$ cat src/rtl/en_strobe_gen_pkg.sv
// Shared types and default widths for the en strobe generator.
package en_strobe_pkg;

    localparam int unsigned CNT_W_DEF   = 8;
    localparam int unsigned BURST_W_DEF = 8;

    typedef enum logic {
        IDLE = 1'b0,
        RUN  = 1'b1
    } state_t;

endpackage

$ cat src/rtl/en_strobe_gen_period_down_cnt.sv
// Loadable down-counter that sets the spacing between en strobes.
module period_down_cnt #(
    parameter int unsigned CNT_W = 8
) (
    input  logic             clk,
    input  logic             rst,
    input  logic             load,
    input  logic [CNT_W-1:0] load_val,
    input  logic             dec,
    output logic [CNT_W-1:0] count,
    output logic             zero
);

    always_ff @(posedge clk) begin
        if (rst)
            count <= '0;
        else if (load)
            count <= load_val;
        else if (dec)
            count <= count - CNT_W'(1);
    end

    assign zero = (count == '0);

endmodule

$ cat src/rtl/en_strobe_gen.sv
// Periodic single-cycle en strobe generator with continuous or burst operation.
// Optional build macro: EN_STROBE_GEN_AUTORELOAD_EN (burst restarts instead of ending).
module en_strobe_gen
    import en_strobe_pkg::*;
#(
    parameter int unsigned CNT_W   = CNT_W_DEF,
    parameter int unsigned BURST_W = BURST_W_DEF
) (
    input  logic               clk,
    input  logic               rst,
    input  logic               start,
    input  logic               stop,
    input  logic [CNT_W-1:0]   div,
    input  logic [BURST_W-1:0] burst_len,
    output logic               en,
    output logic               busy,
    output logic               done,
    output logic [BURST_W-1:0] pulse_cnt
);

    state_t             state, state_nxt;
    logic [CNT_W-1:0]   div_q;
    logic [BURST_W-1:0] burst_q;
    logic [CNT_W-1:0]   div_eff;
    logic [CNT_W-1:0]   cnt_load_val;
    logic               cnt_load, cnt_dec, cnt_zero;
    logic [CNT_W-1:0]   cnt_count;
    logic               latch_cfg, pc_clr, pc_inc, done_nxt, burst_last;

    assign div_eff = (div == '0) ? CNT_W'(1) : div;

    period_down_cnt #(.CNT_W(CNT_W)) u_period (
        .clk      (clk),
        .rst      (rst),
        .load     (cnt_load),
        .load_val (cnt_load_val),
        .dec      (cnt_dec),
        .count    (cnt_count),
        .zero     (cnt_zero)
    );

    // Outputs are decoded from registered state only, never from inputs.
    assign en   = (state == RUN) && cnt_zero;
    assign busy = (state == RUN);

    assign burst_last = en && (burst_q != '0) && ((pulse_cnt + BURST_W'(1)) == burst_q);

    always_comb begin
        state_nxt    = state;
        cnt_load     = 1'b0;
        cnt_load_val = div_q - CNT_W'(1);
        cnt_dec      = 1'b0;
        latch_cfg    = 1'b0;
        pc_clr       = 1'b0;
        pc_inc       = 1'b0;
        done_nxt     = 1'b0;
        case (state)
            IDLE: begin
                if (start && !stop) begin
                    state_nxt    = RUN;
                    latch_cfg    = 1'b1;
                    cnt_load     = 1'b1;
                    cnt_load_val = div_eff - CNT_W'(1);
                    pc_clr       = 1'b1;
                end
            end
            RUN: begin
                pc_inc = en;
                if (en)
                    cnt_load = 1'b1;
                else
                    cnt_dec = 1'b1;
                // Stop beats completion: the last pulse still counts but no done.
                if (stop) begin
                    state_nxt = IDLE;
                end else if (burst_last) begin
                    done_nxt = 1'b1;
`ifdef EN_STROBE_GEN_AUTORELOAD_EN
                    pc_clr = 1'b1;
`else
                    state_nxt = IDLE;
`endif
                end
            end
            default: state_nxt = IDLE;
        endcase
    end

    always_ff @(posedge clk) begin
        if (rst) begin
            state     <= IDLE;
            div_q     <= '0;
            burst_q   <= '0;
            pulse_cnt <= '0;
            done      <= 1'b0;
        end else begin
            state <= state_nxt;
            done  <= done_nxt;
            if (latch_cfg) begin
                div_q   <= div_eff;
                burst_q <= burst_len;
            end
            if (pc_clr)
                pulse_cnt <= '0;
            else if (pc_inc)
                pulse_cnt <= pulse_cnt + BURST_W'(1);
        end
    end

endmodule

$ cat config.mk
export PLATFORM = asap7
export DESIGN_NAME = en_strobe_gen
export DESIGN_NICKNAME = d
export VERILOG_FILES = /design/src/rtl/en_strobe_gen_pkg.sv /design/src/rtl/en_strobe_gen_period_down_cnt.sv /design/src/rtl/en_strobe_gen.sv
export SDC_FILE = /design/constraint.sdc
export NUM_CORES = 1
export LEC_CHECK = 0
export BUFFER_PORTS_ARGS = -buffer_cell BUFx2_ASAP7_75t_R
export CELL_PAD_IN_SITES_DETAIL_PLACEMENT = 0
export CELL_PAD_IN_SITES_GLOBAL_PLACEMENT = 1
export CORE_UTILIZATION = 41
export CORNER = BC
export DETAILED_ROUTE_END_ITERATION = 12
export PLACE_DENSITY_LB_ADDON = 0.1
export SYNTH_ARGS = -nofsm -noshare
export SYNTH_HDL_FRONTEND = slang
export SYNTH_SLANG_ARGS = --single-unit
$ cat constraint.sdc
# times in ps, capacitances in fF
create_clock -name clk -period 230 [get_ports clk]
set_clock_uncertainty 10 [all_clocks]
set_input_delay 11.5 -clock clk [delete_from_list [all_inputs] [get_ports clk]]
set_output_delay 11.5 -clock clk [all_outputs]
set_load 2 [all_outputs]
==> results of run 1 <==
critical path, cell delays in order, from the launching register on:
cell	delay [ps]
DFFHQNx1	42
OR5x1	47
OR3x2	35
XNOR2x1	19
OA211x2	26
AO31x2	15
AOI21x1	8
BUFx2	15
metrics by stage:
| stage | cell area (um^2) | hold slack [ps] | power (W) | cells |
|---|---|---|---|---|
| after floorplan | 31.9 | 9.43 | 0.000405 | 254 |
| after global placement | 36.4 | 20.4 | 0.000439 | 354 |
| after detailed placement | 36.4 | 20.3 | 0.000438 | 354 |
| after CTS | 39.4 | 2.72 | 0.000572 | 394 |
| after global routing | 39.8 | 1.90 | 0.000592 | 398 |
| final | 39.8 | 3.68 | 0.000575 | 398 |
cells by family after synthesis:
group | after synthesis | share of synthesized area
buffers and inverters | 39 | 0.0737
flip-flops | 34 | 0.311
XOR/XNOR | 17 | 0.0861
AND/OR/NAND/NOR | 95 | 0.283
AO/OA/AOI/OAI | 69 | 0.245
worst min path at each step:
stage / start / endpoint / slack (ps) / cells after the start
after global placement: rst / u_period.count[1] / 20 / 2
after CTS: burst_len[1] / burst_q[1] / 3 / 4
after global routing: burst_len[7] / burst_q[7] / 2 / 4
after detailed placement: rst / u_period.count[1] / 20 / 2
after floorplan: stop / done / 9 / 2
final: burst_len[3] / burst_q[3] / 4 / 4
layout by cell type (no fill, tap or decap):
cell type and n:
AO221x1 2, BUFx6f 2, AND5x1 1, INVx5 1
AO31x2 1, INVx4 1, DFFHQNx1 33, XNOR2x2 13
AO32x1 2, INVx1 26, OA211x2 28, AND3x1 15
OR3x2 2, AO21x1 13, NAND2x1 23, AND2x2 12
NOR3x1 1, DFFHQNx2 1, AND4x2 2, BUFx2 67
INVx3 2, NAND3x1 1, BUFx3 20, XOR2x2 3
OAI21x1 6, AND4x1 4, NAND3x2 1, OR2x2 8
NOR2x1 7, OR3x4 1, OA33x2 1, AOI211x1 1
OR5x1 2, XNOR2x1 1, AOI21x1 7, OA21x2 8
OR4x1 7, OR3x1 8
state kept, by name, indices dropped and copies added, names as in the netlist:
name,cells
u_period.count,8
div_q,8
pulse_cnt,8
done,1
busy,1
burst_q,8
metal layers:
metal / up-vias / track usage / routed length, um
M6: 0 / 0 / 0
M1: 1051 / - / -
M7: - / 0 / 0
M2: 1362 / 0.188 / 316
M3: 130 / 0.127 / 280
M5: 0 / 0.0193 / 14
M4: 24 / 0.0217 / 56
timing repair:
item	4_1_cts	5_1_grt
hold buffers	32	0
setup buffers	0	4
hold endpoints to repair	23	0
gates resized for setup	0	1
endpoints found under the setup margin	0	1
area by class of cell:
type / count / area share
clock buffers: 5 / 0.00916
clock inverters: 3 / 0.00623
inverters: 27 / 0.0308
multi-input cells: 181 / 0.492
flip-flops and latches: 34 / 0.250
well taps: 64 / 0.0469
repair buffers: 84 / 0.165
report_power, final:
group	switching (W)	internal [W]
Sequential	0.0000154	0.000242
Clock	0.0000907	0.0000383
Combinational	0.0000822	0.000106
==> summary.txt, run 1 <==
CTS Sinks: 34
pin count of the biggest net entering global routing: 18
r2r setup slk: 5 ps
core area: 75.6 um^2
fillers: 416
setup violators final: 0
DRC: 0
IO Pins: 31
global-route wire length before repair: 1.06 mm
Final WS setup: 4.86 ps
cells on worst reg2reg path: 7
Reg clk slew, reported paths: 30 ps
CP Capture Type: flop
CTS root buffer: BUFx2
Max Freq: 4.44 GHz
Synthesized Nets: 274
Reg-to-Reg Start: pulse_cnt[4]
post-synth top area share: 0.311
Detailed Routing Iterations Pass 1: 4
Total GRT Usage: 0.0727
Starting Density: 0.421
area occupied by multi-input gates: 19.6 um^2
Slew Limit Fails: 0
initial drt markers: 56
Detail Route Antenna Nets: 0
FF+latch count, synth: 34
max cap viols: 0
worst-skew pair later-pin latency: 40 ps
Place WS: 8.12 ps
outcome: finished clean
clock period minus worst slack: 225 ps
Final Hold Viols: 0
Post-Syn Area per Cell: 0.125 um^2
cells after synthesis: 254
H-tree depth: 2
kind of critical path: reg -> reg
Crit path required time: 253 ps
Routed WL per cell: 1.68 um
max_slew headroom: 0.787
post-synthesis cell type count: 35
Horiz. Die Dim: 10.8 um
ratio of cells with drive above 1 in the final layout: 0.521
R2R Path End: busy
routed wire length: 668 um
FP Rows: 32
CTS tree: built
IO Port Bufs: 30
register area: 9.93 um^2
DR vias: 2567
commonest cells in the netlist: DFFHQNx1, OA211x2, INVx1
TNS Setup: 0 ps
crit path from: pulse_cnt[4]
DP Wirelength: 487 um
Crit path arrival time: 249 ps
most frequent cell after synthesis: DFFHQNx1
synth-to-layout area growth: 25.0%
CP max FO: 5
Die Footprint: 117 um^2
Clock Path Buffers: 2
routability cong.: 0.560
area leader, netlist: DFFHQNx1
grt total ovfl: 0
antenna cells: 0
Nets: 353
PwrDens: 14500 mW/mm^2
CTS buffer count: 5
sequential fraction of the synthesis area: 0.311
RSZ-0062 raised after global routing: false
ys flop type: DFFHQNx1
static leakage: 26.6 nW
Worst Hold Class: in -> reg
vias in the first global route: 2327
worst setup path end: busy
Final period util: 0.979
Worst setup SP type: flop
Via density: 6.45
async set or reset register ratio after synthesis: 0
mapped cell area: 31.8 um^2
Synth warnings: 1
Die H: 10.8 um
Area contributors post-synth: DFFHQNx1, OA211x2, XNOR2x2, NAND2x1, AND3x1
Final Util: 0.526
measured slew at the worst slew-check pin: 68.1 ps
worst vdd ir: 2900 uV
Note: power is estimated with default switching activity, not from simulation.
==> run 2, diff against run 1 <==
Settings changed: CELL_PAD_IN_SITES_DETAIL_PLACEMENT 0 to default, CELL_PAD_IN_SITES_GLOBAL_PLACEMENT 1 to default, CORE_UTILIZATION 41 to 50, PLACE_DENSITY from default to 0.72, PLACE_DENSITY_LB_ADDON 0.1 to default.
Clock period 230 ps to 255 ps, I/O delays scaled along.
==> run 2 against run 1 <==
  * Routed wire length shrank 4.6%
  * Worst hold slack worse by 1.3 ps
  * Power fell by 14%
  * Utilization rose by 8.6 points
  * Design area down 4.3%
  * Global-route usage grew 0.91 points
  * Worst setup slack gained 15 ps
  * Critical path depth stayed put
  * Combinational power decreased by 17%
  * Highest routed layer unchanged
==> summary.txt, run 2 (synthesis results as in run 1) <==
Clock Path Buffers: 2
Die Footprint: 99.6 um^2
Routed WL per cell: 1.69 um
# Post-CTS Setup Buffers: 0
most frequent cells in the layout: BUFx2, DFFHQNx1, OA211x2, INVx1, NAND2x1
Total GRT Usage: 0.0818
setup violators final: 0
crit path max-delay cell type: DFFHQNx1
DP Wirelength: 466 um
CP top delay family: simple AND/OR/NAND/NOR gates
synth-to-layout area growth: 19.6%
Crit path required time: 274 ps
CTS buffer count: 5
Buf/Inv on CP: 1
grt total ovfl: 0
measured slew at the worst slew-check pin: 99.4 ps
worst vdd ir: 3150 uV
kind of critical path: reg -> reg
commonest non-fill, non-tap cell in the layout: BUFx2
IO Pins: 31
max cap viols: 0
CTS tree: built
post-layout power: 0.000493 W
outcome: finished clean
Final period util: 0.920
DRC: 0
routability cong.: 0.560
Horiz. Die Dim: 9.98 um
antenna cells: 0
IO Port Bufs: 30
routed wire length: 637 um
ratio of cells with drive above 1 in the final layout: 0.491
Die H: 9.98 um
CP peak stage delay: 51 ps
Detail Route Antenna Nets: 0
CP Capture Type: flop
vias in the first global route: 2276
CTS root buffer: BUFx2
RSZ-0062 raised after global routing: false
Detailed Routing Iterations Pass 1: 4
H-tree depth: 2
FP Rows: 29
Slew Limit Fails: 0
initial drt markers: 57
pin count of the biggest net entering global routing: 23
worst-skew pair later-pin latency: 38 ps
Max Freq: 4.26 GHz
clock period minus worst slack: 235 ps
Worst setup SP type: flop
Reg clk slew, reported paths: 23 ps
CP cell instances: AND4x1 -> AND2x2 -> NAND3x2 -> INVx3 -> OA211x2 -> AND3x1 -> AND4x2
global-route wire length before repair: 1.04 mm
Crit path arrival time: 254 ps
CP max FO: 18
max_slew headroom: 0.689
Worst Hold Class: in -> reg
CTS Sinks: 34
Final Hold Viols: 0
Nets: 338
static leakage: 24.8 nW
DR vias: 2507
Starting Density: 0.512
Via density: 6.67
TNS Setup: 0 ps
core area: 62.2 um^2
PwrDens: 12900 mW/mm^2
==> run 2: changes by cell type in the layout (fill, tap and decap cells not counted) <==
cell	change
AND4x2	-1
BUFx2	-1
INVx5	-1
AND4x1	+1
DFFHQNx2	-1
INVx3	-1
INVx4	-1
BUFx3	-10
DFFHQNx1	+1
BUFx6f	-2
==> run 2: tightest hold or removal path: stages <==
cell and delay [ps]:
BUFx2 11, BUFx2 16, OA211x2 22
==> run 2: power breakdown <==
part           leakage [nW]  internal, W  switching [W]  total [W]
clock                 0.304    0.0000365      0.0000660   0.000102
sequential             5.54     0.000218      0.0000159   0.000234
combinational          19.0    0.0000865      0.0000697   0.000156
==> run 2: final timing paths <==
| path | start | endpoint | slack [ps] | cells past startpoint |
|---|---|---|---|---|
| worst min-delay path | div[6] | div_q[6] | 2 | 3 |
| worst min register to register | u_period.count[6] | u_period.count[6] | 37 | 1 |
| worst max register to register | u_period.count[1] | done | 20 | 7 |
| worst max-delay path | u_period.count[1] | done | 20 | 7 |
==> run 2: final cells by class <==
cell class | count | area, um^2
fillers | 355 | 24.1
multi-input cells | 181 | 19.6
flip-flops and latches | 34 | 9.91
repair buffers | 69 | 5.18
well taps | 58 | 1.69
inverters | 27 | 1.21
clock buffers | 7 | 0.510
==> run 2: what timing repair did <==
action / in CTS / in global routing
hold buffers: 26 / 3
gates resized for setup: 0 / 0
hold endpoints to repair: 22 / 3
==> run 2: metrics by stage <==
stage / cell area, um^2 / hold slack [ps] / utilization / setup WS [ps] / instances
2_1_floorplan: 31.8 / 10.7 / - / 21.6 / 254
3_3_place_gp: 35.5 / 21.8 / 0.570 / 23.9 / 340
3_5_place_dp: 35.5 / 22.1 / 0.570 / 22.8 / 340
4_1_cts: 37.9 / 0.0488 / 0.609 / 23.4 / 373
5_1_grt: 38.1 / 0.731 / 0.613 / 15.4 / 376
6_report: 38.1 / 2.41 / 0.613 / 20.4 / 376
==> run 2: per-layer routing <==
layer / routed length [um] / up-vias / global-route usage / part of all wire
M2: 259 / 1339 / 0.192 / 0.41
M7: 0 / - / 0 / 0
M5: 20 / 0 / 0.0274 / 0.031
M3: 304 / 123 / 0.157 / 0.48
M1: - / 1021 / - / -
M6: 0 / 0 / 0 / 0
M4: 52 / 24 / 0.0210 / 0.082
==> run 3, diff against run 2 <==
Clock period 255 ps to 240 ps, I/O delays scaled along.
==> run 3 against run 2 <==
  * Clock power rose by 42%
  * Via count is 2.4% higher
  * Flip-flop and latch count unchanged
  * Worst hold slack worse by 1.4 ps
  * Sequential power grew 6%
  * Non-clock buffer count is 3 higher
==> summary.txt, run 3 (synthesis results as in run 1) <==
Max Freq: 4.44 GHz
antenna cells: 0
fillers: 331
measured slew at the worst slew-check pin: 100 ps
vias in the first global route: 2270
routed wire length: 631 um
hold path depth: 3
PostCTS Resize Cnt: 0
Final Hold Viols: 0
CTS tree: built
Detail Route Antenna Nets: 0
setup violators final: 0
R2R Path End: done
M2 Routed Length: 264 um
Buf/Inv on CP: 0
IO Pins: 31
DP Wirelength: 458 um
crit path max-delay cell type: OR5x1
most frequent cells in the layout: BUFx2, DFFHQNx1, OA211x2, INVx1, NAND2x1
routability cong.: 0.583
core area: 62.2 um^2
DRC: 0
global-route wire length before repair: 1.02 mm
clock period minus worst slack: 225 ps
Clock Path Buffers: 2
Starting Density: 0.512
worst-skew pair later-pin latency: 38 ps
synth-to-layout area growth: 21.2%
Final Non-Filler Cells: 380
Total GRT Usage: 0.0796
Die Footprint: 99.6 um^2
RSZ-0062 raised after global routing: false
max cap viols: 0
CP max FO: 7
CP Capture Type: flop
cells on worst reg2reg path: 6
worst vdd ir: 3340 uV
Reg clk slew, reported paths: 24 ps
Slew Limit Fails: 0
grt total ovfl: 0
Worst Hold Class: in -> reg
Horiz. Die Dim: 9.98 um
CP peak stage delay: 52 ps
Detailed Routing Iterations Pass 1: 4
commonest non-fill, non-tap cell in the layout: BUFx2
Crit path required time: 262 ps
Routed WL per cell: 1.66 um
FP Rows: 29
Final period util: 0.939
pin count of the biggest net entering global routing: 23
ratio of cells with drive above 1 in the final layout: 0.497
H-tree depth: 2
static leakage: 25.3 nW
Hold Path Sink: div_q[1]
Reg-to-Reg Start: pulse_cnt[4]
M3 WL: 284 um
kind of critical path: reg -> reg
Crit path arrival time: 247 ps
outcome: finished clean
Via density: 6.75
DR vias: 2566
CTS Sinks: 34
initial drt markers: 71
Nets: 341
CTS root buffer: BUFx2
Hold Crit Start: div[1]
cell count after placement: 342
CP cell instances: OR5x1 -> OR4x1 -> OA211x2 -> AOI21x1 -> AND3x1 -> AND4x2
Worst setup SP type: flop
r2r setup slk: 15 ps
Die H: 9.98 um
Hold Buf Count CTS: 30
# Post-CTS Setup Buffers: 0
M4 WL: 65 um
CTS buffer count: 5
max_slew headroom: 0.687
TNS Setup: 0 ps
CP top delay family: simple AND/OR/NAND/NOR gates
IO Port Bufs: 30
PwrDens: 14600 mW/mm^2
-- run 3: cell types whose count changed in the layout (fill, tap and decap cells not counted) --
cell    delta
BUFx3      +2
BUFx4f     +1
BUFx12     +1
-- run 3: cell type report --
class | instances | area [um^2] | area share
Clock buffer | 8 | 0.787 | 0.0204
Inverter | 27 | 1.21 | 0.0313
Multi-Input combinational cell | 181 | 19.6 | 0.507
Sequential cell | 34 | 9.91 | 0.257
Tap cell | 58 | 1.69 | 0.0438
Timing Repair Buffer | 72 | 5.42 | 0.140
-- run 3: routing by layer --
metal	part of all wire	vias up	GRT usage
M1	-	1029	-
M2	0.42	1361	0.192
M3	0.45	154	0.148
M4	0.10	22	0.0263
M5	0.025	0	0.0223
M6	0	0	0
M7	0	-	0
-- run 3: through the flow --
stage / power (W) / utilization / cell area [um^2] / hold slack [ps] / setup WS, ps
final: 0.000564 / 0.621 / 38.6 / 0.999 / 14.7
after detailed placement: 0.000415 / 0.573 / 35.6 / 21.1 / 11.9
after global routing: 0.000579 / 0.621 / 38.6 / 0.764 / 10.0
after global placement: 0.000415 / 0.573 / 35.6 / 21.2 / 14.0
after floorplan: 0.000388 / - / 31.8 / 9.93 / 6.57
after CTS: 0.000564 / 0.621 / 38.6 / 0.561 / 15.3
-- run 3: worst min-delay path, cell delays in order --
cell,delay [ps]
BUFx2,10
BUFx2,17
OA211x2,23
-- run 3: worst max path at each step --
stage | startpoint | to | slack, ps | cells past startpoint
6_report | pulse_cnt[4] | done | 15 | 6
4_1_cts | pulse_cnt[4] | done | 15 | 6
2_1_floorplan | pulse_cnt[1] | done | 7 | 7
3_3_place_gp | pulse_cnt[4] | done | 14 | 6
5_1_grt | pulse_cnt[4] | done | 10 | 6
3_5_place_dp | pulse_cnt[4] | done | 12 | 6
-- run 3: power by group --
group	leakage (nW)	internal, W	switching, W
clock network	0.576	0.0000714	0.0000738
registers	5.54	0.000232	0.0000161
logic	19.2	0.0000953	0.0000758
total	25.3	0.000398	0.000166
